$ cat config.mk
export PLATFORM = asap7
export DESIGN_NAME = ps_rr_arbiter_flat
export DESIGN_NICKNAME = d
export VERILOG_FILES = /design/src/rtl/ps_rr_arbiter_pkg.sv /design/src/rtl/ps_rr_arbiter_if.sv /design/src/rtl/ps_rr_arbiter_pick.sv /design/src/rtl/ps_rr_arbiter.sv /design/src/flat_wrapper.sv
export SDC_FILE = /design/constraint.sdc
export NUM_CORES = 1
export LEC_CHECK = 0
export ABC_AREA = 1
export BUFFER_PORTS_ARGS = -buffer_cell BUFx4_ASAP7_75t_R
export CORE_UTILIZATION = 53
export CORNER = TC
export DETAILED_ROUTE_END_ITERATION = 8
export PLACE_DENSITY_LB_ADDON = 0.1
export SLEW_MARGIN = 0
export SYNTH_ARGS = -nofsm -noshare
export SYNTH_HDL_FRONTEND = slang
export SYNTH_SLANG_ARGS = --single-unit
$ cat constraint.sdc
# times in ps, capacitances in fF
create_clock -name clk -period 440 [get_ports clk]
set_input_delay 0 -clock clk [delete_from_list [all_inputs] [get_ports clk]]
set_output_delay 0 -clock clk [all_outputs]
set_load 10 [all_outputs]
$ cat src/rtl/ps_rr_arbiter_pkg.sv
// ps_arb_pkg: shared types and helpers for the packet-stream round-robin arbiter.
//   ps_arb_state_t : arbiter FSM state (IDLE = no grant, BUSY = grant locked to a packet)
//   clog2_min1     : index width for n channels, never less than 1 bit
package ps_arb_pkg;

  typedef enum logic {ST_IDLE, ST_BUSY} ps_arb_state_t;

  // ceil(log2(n)), clamped to 1 so a single-channel build still has a 1-bit index
  function automatic int clog2_min1(input int n);
    int r;
    int v;
    r = 0;
    v = n - 1;
    while (v > 0) begin
      r++;
      v = v >> 1;
    end
    return (r < 1) ? 1 : r;
  endfunction

endpackage

$ cat src/rtl/ps_rr_arbiter_if.sv
// ps_rr_arbiter_if: NCH inbound PacketStreams plus one outbound PacketStream.
//   i_dat/i_val/i_eop/i_rdy : inbound channels, channel k data at [k*DWIDTH +: DWIDTH]
//   o_dat/o_val/o_eop/o_rdy : shared outbound stream
//   o_chan                  : channel currently owning the outbound stream
// Modports:
//   master : environment side (drives inbound beats and outbound ready)
//   slave  : arbiter side
interface ps_rr_arbiter_if
  import ps_arb_pkg::*;
#(
  parameter int DWIDTH = 8,
  parameter int NCH    = 4
);
  localparam int CWIDTH = clog2_min1(NCH);

  logic [NCH*DWIDTH-1:0] i_dat;
  logic [NCH-1:0]        i_val;
  logic [NCH-1:0]        i_eop;
  logic [NCH-1:0]        i_rdy;
  logic [DWIDTH-1:0]     o_dat;
  logic                  o_val;
  logic                  o_eop;
  logic                  o_rdy;
  logic [CWIDTH-1:0]     o_chan;

  modport master (
    output i_dat, i_val, i_eop, o_rdy,
    input  i_rdy, o_dat, o_val, o_eop, o_chan
  );

  modport slave (
    input  i_dat, i_val, i_eop, o_rdy,
    output i_rdy, o_dat, o_val, o_eop, o_chan
  );

endinterface

$ cat src/rtl/ps_rr_arbiter_pick.sv
// ps_rr_pick: combinational round-robin picker.
//   i_req : request vector
//   i_ptr : search start index (must be < N)
//   o_hit : any request set
//   o_idx : first set request at or after i_ptr, wrapping N-1 -> 0
module ps_rr_pick
  import ps_arb_pkg::*;
#(
  parameter  int N  = 4,
  localparam int CW = clog2_min1(N)
) (
  input  logic [N-1:0]  i_req,
  input  logic [CW-1:0] i_ptr,
  output logic          o_hit,
  output logic [CW-1:0] o_idx
);

  logic [CW:0] w_c;

  // Scan offsets from farthest to nearest so the nearest set bit is written last and wins.
  always_comb begin
    o_hit = 1'b0;
    o_idx = '0;
    w_c   = '0;
    for (int i = N - 1; i >= 0; i--) begin
      w_c = {1'b0, i_ptr} + (CW+1)'(i);
      if (w_c >= (CW+1)'(N)) w_c = w_c - (CW+1)'(N);
      if (i_req[w_c[CW-1:0]]) begin
        o_hit = 1'b1;
        o_idx = w_c[CW-1:0];
      end
    end
  end

endmodule

$ cat src/rtl/ps_rr_arbiter.sv
// ps_rr_arbiter: round-robin arbiter/mux sharing one outbound PacketStream among NCH inputs.
// Grant is locked from the first beat of a packet to its accepted eop; o_chan carries the
// owner for the whole packet.
//   clk, reset : clock, asynchronous active-high reset
//   bus        : ps_rr_arbiter_if.slave (inbound channels, outbound stream, o_chan)
module ps_rr_arbiter
  import ps_arb_pkg::*;
#(
  parameter int DWIDTH = 8,
  parameter int NCH    = 4
) (
  input  logic           clk,
  input  logic           reset,
  ps_rr_arbiter_if.slave bus
);

  localparam int CWIDTH = clog2_min1(NCH);

  ps_arb_state_t            r_state, w_state_nxt;
  logic [CWIDTH-1:0]        r_grant, w_grant_nxt;
  logic [CWIDTH-1:0]        r_ptr,   w_ptr_nxt;

  logic [NCH-1:0][DWIDTH-1:0] w_dat;
  logic                       w_g_val, w_g_eop;
  logic [CWIDTH-1:0]          w_gp1;
  logic [NCH-1:0]             w_sw_req;
  logic                       w_idle_hit, w_sw_hit;
  logic [CWIDTH-1:0]          w_idle_idx, w_sw_idx;

  assign w_dat   = bus.i_dat;
  assign w_g_val = bus.i_val[r_grant];
  assign w_g_eop = bus.i_eop[r_grant];
  assign w_gp1   = (r_grant == CWIDTH'(NCH - 1)) ? '0 : r_grant + CWIDTH'(1);
  // Switch-over excludes the finishing channel so a lone streamer cannot starve the bubble rule.
  assign w_sw_req = bus.i_val & ~(NCH'(1) << r_grant);

  ps_rr_pick #(.N(NCH)) u_pick_idle (
    .i_req (bus.i_val),
    .i_ptr (r_ptr),
    .o_hit (w_idle_hit),
    .o_idx (w_idle_idx)
  );

  ps_rr_pick #(.N(NCH)) u_pick_sw (
    .i_req (w_sw_req),
    .i_ptr (w_gp1),
    .o_hit (w_sw_hit),
    .o_idx (w_sw_idx)
  );

  always_ff @(posedge clk or posedge reset) begin
    if (reset) begin
      r_state <= ST_IDLE;
      r_grant <= '0;
      r_ptr   <= '0;
    end else begin
      r_state <= w_state_nxt;
      r_grant <= w_grant_nxt;
      r_ptr   <= w_ptr_nxt;
    end
  end

  // o_val depends only on state and the granted i_val; o_rdy only steers i_rdy and next state.
  always_comb begin
    w_state_nxt = r_state;
    w_grant_nxt = r_grant;
    w_ptr_nxt   = r_ptr;
    bus.o_val   = 1'b0;
    bus.o_eop   = bus.i_eop[0];
    bus.o_dat   = w_dat[0];
    bus.o_chan  = r_grant;
    bus.i_rdy   = '0;
    case (r_state)
      ST_IDLE: begin
        if (w_idle_hit) begin
          w_state_nxt = ST_BUSY;
          w_grant_nxt = w_idle_idx;
        end
      end
      ST_BUSY: begin
        bus.o_val          = w_g_val;
        bus.o_eop          = w_g_eop;
        bus.o_dat          = w_dat[r_grant];
        bus.i_rdy[r_grant] = bus.o_rdy;
        if (w_g_val && bus.o_rdy && w_g_eop) begin
          w_ptr_nxt = w_gp1;
          if (w_sw_hit) w_grant_nxt = w_sw_idx;
          else          w_state_nxt = ST_IDLE;
        end
      end
      default: w_state_nxt = ST_IDLE;
    endcase
  end

endmodule

$ cat src/flat_wrapper.sv
// flat-port wrapper written by rule: the top's interface ports become plain ports
module ps_rr_arbiter_flat import ps_arb_pkg::*;
#(
  parameter int DWIDTH = 8,
  parameter int NCH    = 4
)
  (clk, reset, bus_i_dat, bus_i_val, bus_i_eop, bus_o_rdy, bus_i_rdy, bus_o_dat, bus_o_val, bus_o_eop, bus_o_chan);
  ps_rr_arbiter_if #(.DWIDTH(DWIDTH), .NCH(NCH)) bus_i ();
  input  logic clk;
  input  logic reset;
  input wire logic [$bits(bus_i.i_dat)-1:0] bus_i_dat;
  input wire logic [$bits(bus_i.i_val)-1:0] bus_i_val;
  input wire logic [$bits(bus_i.i_eop)-1:0] bus_i_eop;
  input wire logic [$bits(bus_i.o_rdy)-1:0] bus_o_rdy;
  output wire logic [$bits(bus_i.i_rdy)-1:0] bus_i_rdy;
  output wire logic [$bits(bus_i.o_dat)-1:0] bus_o_dat;
  output wire logic [$bits(bus_i.o_val)-1:0] bus_o_val;
  output wire logic [$bits(bus_i.o_eop)-1:0] bus_o_eop;
  output wire logic [$bits(bus_i.o_chan)-1:0] bus_o_chan;
  assign bus_i.i_dat = bus_i_dat;
  assign bus_i.i_val = bus_i_val;
  assign bus_i.i_eop = bus_i_eop;
  assign bus_i.o_rdy = bus_o_rdy;
  assign bus_i_rdy = bus_i.i_rdy;
  assign bus_o_dat = bus_i.o_dat;
  assign bus_o_val = bus_i.o_val;
  assign bus_o_eop = bus_i.o_eop;
  assign bus_o_chan = bus_i.o_chan;
  ps_rr_arbiter #(.DWIDTH(DWIDTH), .NCH(NCH)) u_core (.clk(clk), .reset(reset), .bus(bus_i));
endmodule
======== Word-level counts from Yosys, hierarchy flattened ========
Cells that the tools add are included.
storage, ports and cells
  register bits ........................... 5
  input bits .............................. 43
  output and inout bits ................... 16
  logic and storage cells ................. 111
operators by class
  add/sub/neg operators ................... 15
  order comparisons ....................... 18
  equal/unequal tests ..................... 4
  shift-type cells ........................ 1
  muxes and demuxes ....................... 61
  bitwise operators ....................... 4
  reduce and logical (&&, ||, !) cells .... 5
operators with widths
  kind                 number
  $mux 2               20
  $lt 2x3->1 const B   9
  $mux 1               24
  $bmux 1 s2           10
  $ge 3x3->1 const B   6
  $bmux 8 s2           1
  $mux 8               2
  $sub 2x1->2 const B  8
  $add 2x2->3 const B  4
  $and 4x4->4          2
  $add 2x1->3 const B  2
  $ge 2x3->1 const B   2
  $ne 2x2->1 const B   3
  $mux 4               1
  $not 4->4            1
  $pmux 2 s2           1
  $shl 1x2->4 const A  1
  $logic_and 1x1->1    3
  $reduce_and 3->1     1
  $add 2x1->2 const B  1
  $demux 1 s2          1
  $eq 2x2->1 const B   1
  $ge 2x1->1 const B   1
  $pmux 1 s2           1
  other kinds (2)      2

======== Logic depth before layout (Yosys ltp) ========
Gate-level depths: netlist (run 1).
  word-level depth ........................ 14
  depth in mapped cells ................... 10
  depth with buffers taken out ............ 10

======== Hierarchy ========
From an unflattened synthesis (run 1), not the netlist that was laid out.
second synthesis, totals
  cells, all modules ...................... 188
  area, all modules ....................... 20.456 um^2
by module, submodules not included
  module         times used  cells an instance  area each (um^2)  seq. area each (um^2)
  ps_rr_arbiter  1           100                11.445            1.895
  ps_rr_pick     2           44                 4.505             0.000

======== Worst setup path after synthesis (run 1) ========
Ideal clock, no wire load.
  path kind ............................... register to register
  start ................................... reg u_core.r_grant[0] (netlist: u_core.bus.o_chan[0])
  end ..................................... reg u_core.r_grant[0] (netlist: u_core.bus.o_chan[0])
  library setup time ...................... 23.3 ps
  data arrival time ....................... 247.2 ps
  data required time ...................... 416.7 ps
  setup slack ............................. 169.5 ps
  cell stages (with the launch flop) ...... 11
  path buffers ............................ 2
  clock period less this slack ............ 270.5 ps
  cell sequence ........................... DFFASRHQNx1 > BUFx12f > BUFx12f > XOR2x1 > INVx1 > NAND2x2 > NAND3x2 > NOR2x1 > AOI21x1 > NAND2x1 > OAI21x1
between the ends
  word-level cells in the longest chain between the ends .. 14
  elaborated cells on any way between the ends .. 49
  those cells by class .................... add/sub (8); order compare (4); eq/ne (3); shift (1); mux (28); bitwise (2); reduce/logical (3)
RTL lines
  item                                              RTL line                  text
  start, declared                                   ps_rr_arbiter.sv:20       logic [CWIDTH-1:0] r_grant, w_grant_nxt;
  start signal, assigned                            ps_rr_arbiter.sv:58       r_grant <= w_grant_nxt;
  $add 2x1->2 / $eq 2x2->1 (equally long branches)  ps_rr_arbiter.sv:33       assign w_gp1 = (r_grant == CWIDTH'(NCH - 1)) ? '0 : r_grant + CWIDTH'(1);
  $mux 2                                            ps_rr_arbiter.sv:33
  $add 2x2->3                                       ps_rr_arbiter_pick.sv:26  w_c = {1'b0, i_ptr} + (CW+1)'(i);
  $ge 3x3->1 / $sub 2x1->2 (equally long branches)  ps_rr_arbiter_pick.sv:27  if (w_c >= (CW+1)'(N)) w_c = w_c - (CW+1)'(N);
  $mux 2                                            ps_rr_arbiter_pick.sv:27
  $bmux 1 s2                                        ps_rr_arbiter_pick.sv:28  if (i_req[w_c[CW-1:0]]) begin
  $mux 1 (implied by the code)                      ps_rr_arbiter_pick.sv:28
  $mux 2 (4 in a row)                               ps_rr_arbiter_pick.sv:28
  $mux 2                                            ps_rr_arbiter.sv:87       if (w_sw_hit) w_grant_nxt = w_sw_idx;
  $mux 2                                            ps_rr_arbiter.sv:85       if (w_g_val && bus.o_rdy && w_g_eop) begin
  $pmux 2 s2                                        ps_rr_arbiter.sv:73       case (r_state)
Parallel ways exist; a longest one is shown, timed or not. The select of a mux whose other input is x is not followed.
A chain may end at the register's enable or synchronous reset.

======== Worst setup path after layout (run 1) ========
  start ................................... reg u_core.r_grant[1] (netlist: u_core.bus.o_chan[1])
  end ..................................... out bus_o_dat[2]
between the ends
  word-level cells in the longest chain between the ends .. 3
RTL lines
  item                          RTL line             text
  $bmux 8 s2                    ps_rr_arbiter.sv:83  bus.o_dat = w_dat[r_grant];
  $mux 8 (implied by the code)  ps_rr_arbiter.sv:83
  $mux 8                        ps_rr_arbiter.sv:73
  end, declared                 flat_wrapper.sv:16   output wire logic [$bits(bus_i.o_dat)-1:0] bus_o_dat;
Every way passes these cells. The select of a mux whose other input is x is not followed.

==> flow_metrics.tcl, run 1 <==
set metrics [dict create \
    status "finished clean" \
    drc 0 \
    yosys_warnings 1 \
    rows 20 \
    cts_setup_buffers 0 \
    io_buffers 58 \
    die_h_um 7.59 \
    ys_top_cells_by_area "AO22x1, NAND2x1, DFFASRHQNx1" \
    worstSetupStartpointType "flop" \
    antenna_cells 0 \
    yosysTopAreaCell "AO22x1" \
    switching_power_mw 0.232 \
    synth_seq_cells 5 \
    crit_path_end_kind "output pin" \
    fillerInstances 159 \
    cts_resized 0 \
    crit_required_ps 440 \
    synth_cell_types 28 \
    worst_slew_pin_slew_ps 105 \
    layout_setup_ws_ps 108 \
    critPathKind "reg2out" \
    h-tree-depth 1 \
    dp_hpwl_um 366 \
    cts_made_buffers 3 \
    hold_buffers 2 \
    p_per_area_nw_per_um2 16700 \
    worstPathMaxFanout 9 \
    cts-root-buf "BUFx2" \
    cts_tree "done" \
    die_w_um 7.59 \
    setup_tns_ps 0 \
    final_cell_mix "BUFx4, NAND2x1, AO22x1, NOR2x1, AOI21x1" \
    cts.clk_slew.worst_paths_ps 12 \
    die_area_um2 57.5 \
    num_vias 1557 \
    grt-ovfl-total 0 \
    placed_cells 247 \
    leakage_nw 18.9 \
    drt_iter0_markers 32 \
    finalCritPeriodShare_pct 75.4 \
    period_needed_ps 332 \
    drive_gt1_share_pct 41.3 \
    maxSlewHeadroom_pct 67.3 \
    multi_input_area_um2 12.9 \
    irDropWorstVdd_v 0.00957 \
    final_common_cell "BUFx4" \
    fin_cells 253 \
    wl_per_cell_um 1.68 \
    finClkSkew_ps 1.42 \
    synth_area_um2 16.5 \
    dpl_worst_slack_ps 140 \
    core_area_um2 29.7 \
    clock_sink_count 5 \
    drv_cap 0 \
    grt_pass1_vias 1488 \
    first_pass_iters 2 \
    intPower_mw 0.159 \
    max_freq_ghz 3.02 \
    via_per_inst 6.15 \
    clkPwrFrac_pct 3.7 \
    io_pins 59 \
    clkLatencyLatePin_ps 35 \
    ant_nets 0 \
    place_congestion 0.559 \
    routed_wl_um 424 \
    synth_area_per_cell_um2 0.110 \
    hold_violations 0 \
    slew_viol_final 0 \
    reg2reg_to "u_core.bus.o_chan[0]" \
    clk_path_buf_depth 2 \
    setup_viol 0 \
    grt_pass1_wl_um 699 \
    seq_area_um2 1.90 \
    p_sw_share_pct 59.3 \
    synth_top_area_share_pct 12.7 \
    reg2reg_depth 8 \
    grt_usage_pct 9.28 \
    arrival_ps 332 \
    pwr-share-comb_pct 87.6 \
    grt_max_degree 19 \
    regToRegStartpoint "u_core.r_ptr[0]" \
    hold_path.class "in2async" \
    start_util_pct 55.6 \
    area_growth_pct 41.7 \
    rsz0062_at_grt "false" \
    synth_seq_area_share_pct 11.5 \
    r2r_slack_ps 142 \
    seqPwrFrac_pct 8.6 \
    nNetsFinal 257 \
    netlist_instances 150 \
]
==> state kept, by name, indices dropped and copies added, names as in the netlist <==
signal / flops
u_core.bus.o_chan: 2
u_core.r_ptr: 2
u_core.r_state: 1
==> cell usage after synthesis (all sizes together) <==
library cell / instances
AOI22: 1
AO22: 16
AOI21: 14
NAND3: 1
NOR2: 18
INV: 16
DFFASRHQN: 5
AND2: 10
XOR2: 2
OR4: 1
AO21: 14
OR3: 1
OA21: 3
BUF: 6
AND3: 4
NAND2: 25
OAI21: 12
TIEHI: 1
==> worst max-delay path by stage <==
stage / from / end / slack, ps / cells after the start
2_1_floorplan: u_core.bus.o_chan[0] / u_core.bus.o_chan[0] / 169 / 10
5_1_grt: u_core.bus.o_chan[1] / bus_o_dat[4] / 98 / 6
6_report: u_core.bus.o_chan[1] / bus_o_dat[2] / 108 / 6
3_3_place_gp: u_core.bus.o_chan[1] / bus_o_dat[3] / 150 / 6
3_5_place_dp: u_core.r_ptr[0] / u_core.bus.o_chan[0] / 140 / 8
4_1_cts: u_core.bus.o_chan[1] / bus_o_dat[3] / 109 / 6
==> metrics by stage <==
step | power, mW | utilization, % | hold WS [ps] | instance area [um^2]
after global routing | 0.406 | 78.8 | 12.4 | 23.4
final | 0.391 | 78.8 | 13.2 | 23.4
after CTS | 0.392 | 78.8 | 12.8 | 23.4
after floorplan | 0.325 | - | -10.5 | 16.7
after global placement | 0.373 | 77.3 | 16.8 | 23.0
after detailed placement | 0.377 | 77.3 | 16.6 | 23.0
==> power groups by stage <==
| stage | sequential [mW] | combinational (mW) | clock [mW] |
|---|---|---|---|
| after floorplan | 0.0243 | 0.301 | 0 |
| after global placement | 0.0337 | 0.339 | 0 |
| after detailed placement | 0.0341 | 0.343 | 0 |
| after CTS | 0.0338 | 0.344 | 0.0145 |
| after global routing | 0.0345 | 0.356 | 0.0152 |
| final | 0.0338 | 0.343 | 0.0145 |
==> kinds of logic after synthesis <==
group,Yosys count,share of synthesized area (%)
buffers and inverters,22,10.5
AO/OA/AOI/OAI,60,41.3
flip-flops,5,11.5
AND/OR/NAND/NOR,60,34.5
other,1,0.265
XOR/XNOR,2,2.03
==> routing by layer <==
layer  GRT usage, %  vias up  wire length, um
M3             18.7      103              207
M7                0        -                0
M5             1.82        0               12
M1                -      630                -
M2             22.9      794              171
M6                0        0                0
M4             1.50       30               33
==> critical path, stage by stage (launching register included) <==
cell         delay [ps]
DFFASRHQNx1          98
INVx3                34
NOR2x1               38
AO22x1               39
AO21x1               22
AO22x1               25
BUFx4                36
==> final cells by class <==
class / instances / area share [%]
Clock buffer: 4 / 1.24
Multi-Input combinational cell: 122 / 54.9
Tie cell: 5 / 0.933
Tap cell: 40 / 4.98
Sequential cell: 5 / 8.09
Inverter: 16 / 3.61
Timing Repair Buffer: 61 / 26.3
Power figures use the tool's default switching activity.
==> run 2, diff against run 1 <==
Settings changed: ABC_AREA 1 to 0, CORE_UTILIZATION 53 to 43.
Clock period 440 ps to 275 ps, I/O delays scaled along.
==> run 2 against run 1 <==
  * The run now ends with negative setup slack unresolved
  * Clock-buffer cell count stayed put
  * Area after synthesis down 9.9%
  * Core utilization is 6.9 points lower
  * First-iteration DRC count decreased by 16%
  * Critical path depth grew 2
  * Hold slack worse by 1.6 ps
  * Register-to-register slack got worse by 160 ps
  * Setup slack worse by 120 ps
  * Critical endpoint is now u_core.bus.o_chan[1]
==> flow_metrics.tcl, run 2 <==
set metrics [dict create \
    finalCritPeriodShare_pct 106 \
    slew_viol_final 0 \
    synth_top_area_share_pct 13.3 \
    synth_area_per_cell_um2 0.105 \
    grt_usage_pct 8.56 \
    place_congestion 0.477 \
    die_area_um2 62.2 \
    hold_ws_ps 11.6 \
    rows 21 \
    dpl-instance-area_um2 22.5 \
    cts_tree "done" \
    placed_cells 247 \
    first_pass_iters 2 \
    yosys_warnings 1 \
    clkLatencyLatePin_ps 36 \
    grt_pass1_wl_um 680 \
    cts_made_buffers 3 \
    wl_per_cell_um 1.66 \
    finClkSkew_ps 1.50 \
    grt-ovfl-total 0 \
    cts-root-buf "BUFx2" \
    hold_path.class "in2async" \
    leakage_nw 22.2 \
    antenna_cells 0 \
    crit_path_end_kind "flop" \
    hold_violations 0 \
    status "finished, violations left" \
    dp_hpwl_um 341 \
    h-tree-depth 1 \
    irDropWorstVdd_v 0.0207 \
    worst_slew_pin_slew_ps 63.5 \
    fillerInstances 184 \
    maxSlewHeadroom_pct 80.2 \
    core_area_um2 33.1 \
    clock_sink_count 5 \
    worstPathMaxFanout 12 \
    max_freq_ghz 3.44 \
    die_w_um 7.89 \
    synth-async-reset-ratio_pct 100 \
    cts.clk_slew.worst_paths_ps 12 \
    drv_cap 0 \
    rsz0062_at_grt "true" \
    synth.most_common_cell "OA211x2" \
    arrival_ps 309 \
    area_growth_pct 59.4 \
    fin_area_um2 23.8 \
    power.total_mw 0.629 \
    yosysTopAreaCell "OA211x2" \
    via_per_inst 6.42 \
    clk_path_buf_depth 2 \
    ant_nets 0 \
    nNetsFinal 259 \
    routed_wl_um 426 \
    synth_seq_cells 5 \
    critPathKind "reg2reg" \
    grt_pass1_vias 1624 \
    die_h_um 7.89 \
    start_util_pct 45.1 \
    io_buffers 58 \
    synth_ff_type "DFFASRHQNx1" \
    drt_iter0_markers 27 \
    num_vias 1650 \
    synth_seq_area_share_pct 12.7 \
    ys_top_cells_by_area "OA211x2, DFFASRHQNx1, AO21x1" \
    crit_required_ps 293 \
    p_per_area_nw_per_um2 26500 \
    violations "negative setup slack" \
    synth_area_um2 14.9 \
    setup_viol 13 \
    drc 0 \
    fin_cells 257 \
    drive_gt1_share_pct 66.5 \
    io_pins 59 \
    synth_commonest_cells "OA211x2, AO21x1, INVx1" \
    worstSetupStartpointType "flop" \
    setup_tns_ps -103 \
    period_needed_ps 291 \
    final_common_cell "BUFx4" \
    netlist_instances 142 \
    grt_max_degree 15 \
    layout_setup_ws_ps -15.9 \
    synth_cell_types 27 \
    final_cell_mix "BUFx4, OA211x2, BUFx3, AO21x1, OR2x2" \
]
run 2: changes by cell type after synthesis, moves of 6 or more:
cell and change:
AOI21x1 -13, OR3x1 +7, BUFx2 +9, AO22x1 -7
NOR2x1 -13, NAND2x1 -15, OAI21x1 -11, OA211x2 +17
OR2x2 +13, AND2x2 -6, OA21x2 +9
run 2: cells by family after synthesis:
family                 count (synthesis)  share of synthesized area [%]
AND/OR/NAND/NOR                       48                           29.8
flip-flops                             5                           12.7
other                                  1                          0.294
buffers and inverters                 27                           11.5
XOR/XNOR                               1                           1.08
AO/OA/AOI/OAI                         60                           44.5
run 2: layout make-up:
class                           count  area (um^2)  share of cell area [%]
Sequential cell                     5         1.90                    7.98
Clock buffer                        4        0.292                    1.23
Timing Repair Buffer               78         8.06                    33.9
Tap cell                           42         1.22                    5.16
Inverter                           14        0.642                    2.70
Tie cell                            5        0.219                   0.921
Multi-Input combinational cell    109         11.4                    48.1
run 2: final timing paths:
| check | to | slack [ps] | cells past startpoint | start |
|---|---|---|---|---|
| max in group asynchronous | u_core.r_ptr[0] | 251 | 4 | reset |
| worst max register to register | u_core.bus.o_chan[1] | -16 | 8 | u_core.bus.o_chan[0] |
| min in group clk | u_core.r_state | 33 | 3 | bus_i_val[0] |
| worst min register to register | u_core.r_ptr[1] | 90 | 2 | u_core.r_ptr[1] |
| worst max-delay path | u_core.bus.o_chan[1] | -16 | 8 | u_core.bus.o_chan[0] |
| worst min-delay path | u_core.r_state | 12 | 4 | reset |
run 2: critical path, stage by stage (launching register included):
cell         delay (ps)
DFFASRHQNx1          58
BUFx6f               25
BUFx3                21
NAND2x1               8
OA211x2              36
OR5x1                52
OA31x2               33
NAND2x1              16
OA21x2               23
run 2: power breakdown:
group / switching, mW / internal, mW
registers: 0.0116 / 0.0345
logic: 0.289 / 0.270
clock network: 0.00889 / 0.0145
run 2: through the flow:
step           utilization, %  setup slack [ps]
6_report                 71.8             -15.9
5_1_grt                  71.8             -22.9
4_1_cts                  71.5             -13.9
3_5_place_dp             68.1             -4.10
3_3_place_gp             68.1             -1.63
2_1_floorplan               -             -11.6
run 2: routing by layer:
metal  track usage [%]  vias up  wire length, um
M2                17.8      822              137
M4                2.22       49               40
M5                3.96        0               47
M6                   0        0                0
M1                   -      654                -
M7                   0        -                0
M3                17.7      125              201
run 2: repair_timing:
action | CTS | global route
resized for setup | 16 | 3
hold buffers | 2 | 0
setup buffers | 4 | 0
cloned | 0 | 0
hold endpoints to repair | 5 | 0
endpoints found under the setup margin | 11 | 15
==> run 3, diff against run 2 <==
Settings changed: CORE_ASPECT_RATIO set to 1.75, CORE_UTILIZATION 43 to 30.
==> run 3 against run 2 <==
  * The flow still finishes with violations (negative setup slack)
  * Via count hardly changed
  * Die area increased by 33%
  * Clock skew grew 0.59 ps
  * Design area is 5.9% higher
  * Core utilization decreased by 20 points
  * Hold slack gained 0.57 ps
  * Total power up 3.4%
  * Highest routed layer unchanged
==> flow_metrics.tcl, run 3 (same netlist as run 2, synthesis figures left out) <==
set metrics [dict create \
    status "finished, violations left" \
    violations "negative setup slack" \
    seqPwrFrac_pct 7.1 \
    clk_path_buf_depth 2 \
    drc 0 \
    max_freq_ghz 3.41 \
    p_sw_share_pct 48.5 \
    grt_usage_pct 7.19 \
    fillerInstances 280 \
    dpl_worst_slack_ps -13.1 \
    core_area_um2 48.6 \
    die_h_um 11.3 \
    rsz0062_at_grt "true" \
    wl_per_cell_um 1.68 \
    arrival_ps 324 \
    leakage_nw 23.2 \
    critPathTopFamily "compound AO/OA/AOI/OAI gates" \
    cts_tree "done" \
    worstPathMaxFanout 6 \
    hold_violations 0 \
    nNetsFinal 265 \
    die_area_um2 83.0 \
    cts.clk_slew.worst_paths_ps 13 \
    worst_slew_pin_slew_ps 61.0 \
    fin_util_pct 51.8 \
    finClkSkew_ps 2.09 \
    num_vias 1651 \
    wl_m4_um 43 \
    final_common_cell "BUFx4" \
    layout_setup_ws_ps -18.5 \
    ant_nets 0 \
    clkPwrFrac_pct 3.6 \
    multi_input_area_um2 11.4 \
    maxSlewHeadroom_pct 80.9 \
    power.total_mw 0.650 \
    crit_buf_inv 2 \
    place_congestion 0.528 \
    p_per_area_nw_per_um2 25800 \
    drv_cap 0 \
    crit_chain "BUFx6f, BUFx6f, NAND2x2, OA211x2, OR5x1, OA31x2, OA21x2, AO21x2" \
    intPower_mw 0.335 \
    area_growth_pct 68.8 \
    slew_viol_final 0 \
    clkLatencyLatePin_ps 36 \
    crit_slowest_cell "DFFASRHQNx1" \
    finalCritPeriodShare_pct 107 \
    final_cell_mix "BUFx4, BUFx3, OA211x2, AO21x1" \
    h-tree-depth 1 \
    crit_path_end_kind "flop" \
    routed_wl_um 486 \
    cts_made_buffers 3 \
    drive_gt1_share_pct 67.0 \
    crit_top_cell "BUFx6f" \
    via_per_inst 5.71 \
    critPathKind "reg2reg" \
    wl_m2_um 161 \
    first_pass_iters 2 \
    period_needed_ps 294 \
    cts-root-buf "BUFx2" \
    hold_ws_ps 12.2 \
    seq_area_um2 1.90 \
    antenna_cells 0 \
    start_util_pct 30.7 \
    hold_path.class "in2async" \
    drt_iter0_markers 1 \
    pwr-share-comb_pct 89.3 \
    worstSetupStartpointType "flop" \
    grt-ovfl-total 0 \
    switching_power_mw 0.315 \
    grt_max_degree 13 \
    dp_hpwl_um 410 \
    crit_required_ps 305 \
    io_pins 59 \
    grt_pass1_wl_um 762 \
    grt_pass1_vias 1672 \
    irDropWorstVdd_v 0.0115 \
    critPathMaxStageDelay_ps 62 \
    die_w_um 7.33 \
    io_buffers 58 \
    clock_sink_count 5 \
    setup_viol 13 \
    rows 34 \
    wl_m3_um 262 \
]
==> run 3: power groups by stage <==
| stage | registers, mW | clock network (mW) | logic (mW) |
|---|---|---|---|
| final | 0.0462 | 0.0234 | 0.580 |
| after global routing | 0.0471 | 0.0247 | 0.598 |
| after CTS | 0.0464 | 0.0235 | 0.577 |
| after detailed placement | 0.0469 | 0 | 0.539 |
| after global placement | 0.0464 | 0 | 0.535 |
| after floorplan | 0.0451 | 0 | 0.397 |
==> run 3: area by class of cell <==
type	instances	share of cell area, %
clock buffer	4	1.16
inverter	14	2.49
multi-input combinational	109	45.4
sequential	5	7.54
tap	68	7.88
tie	5	0.870
timing repair buffer	84	34.7
==> run 3: repair_timing <==
item,CTS,global route
setup buffers,5,1
gates cloned,0,0
pin swaps,1,0
hold endpoints to repair,5,0
endpoints found under the setup margin,13,14
gates resized for setup,12,1
hold buffers,2,0
==> run 3: worst register-to-register path, stage by stage (launching register included) <==
cell and delay, ps:
DFFASRHQNx1 62, BUFx6f 26, BUFx6f 20, NAND2x2 9, OA211x2 40, OR5x1 46, OA31x2 34, OA21x2 26
AO21x2 25
==> run 3: stage by stage <==
step           setup TNS (ps)  std cells  area [um^2]
2_1_floorplan           -20.7        146         15.2
3_3_place_gp            -11.1        277         23.7
3_5_place_dp            -24.9        277         23.7
4_1_cts                  -119        288         25.0
5_1_grt                  -209        289         25.2
6_report                 -116        289         25.2
==> run 3: path summary, 6_finish.rpt <==
kind	from	slack, ps	cells past startpoint	endpoint
max reg2reg	u_core.bus.o_chan[0]	-19	8	u_core.bus.o_chan[0]
max in group asynchronous	reset	250	4	u_core.r_ptr[0]
max	u_core.bus.o_chan[0]	-19	8	u_core.bus.o_chan[0]
min reg2reg	u_core.r_ptr[1]	88	2	u_core.r_ptr[1]
min	reset	12	4	u_core.r_ptr[1]
min in group clk	bus_i_val[0]	37	3	u_core.r_state
==> run 3: metal layers <==
layer / vias to the layer above / GRT usage [%] / share of wire (%)
M7: - / 0 / 0
M6: 0 / 0 / 0
M5: 0 / 1.96 / 3.9
M4: 18 / 1.10 / 8.8
M3: 89 / 17.2 / 54
M2: 878 / 13.8 / 33
M1: 666 / - / -
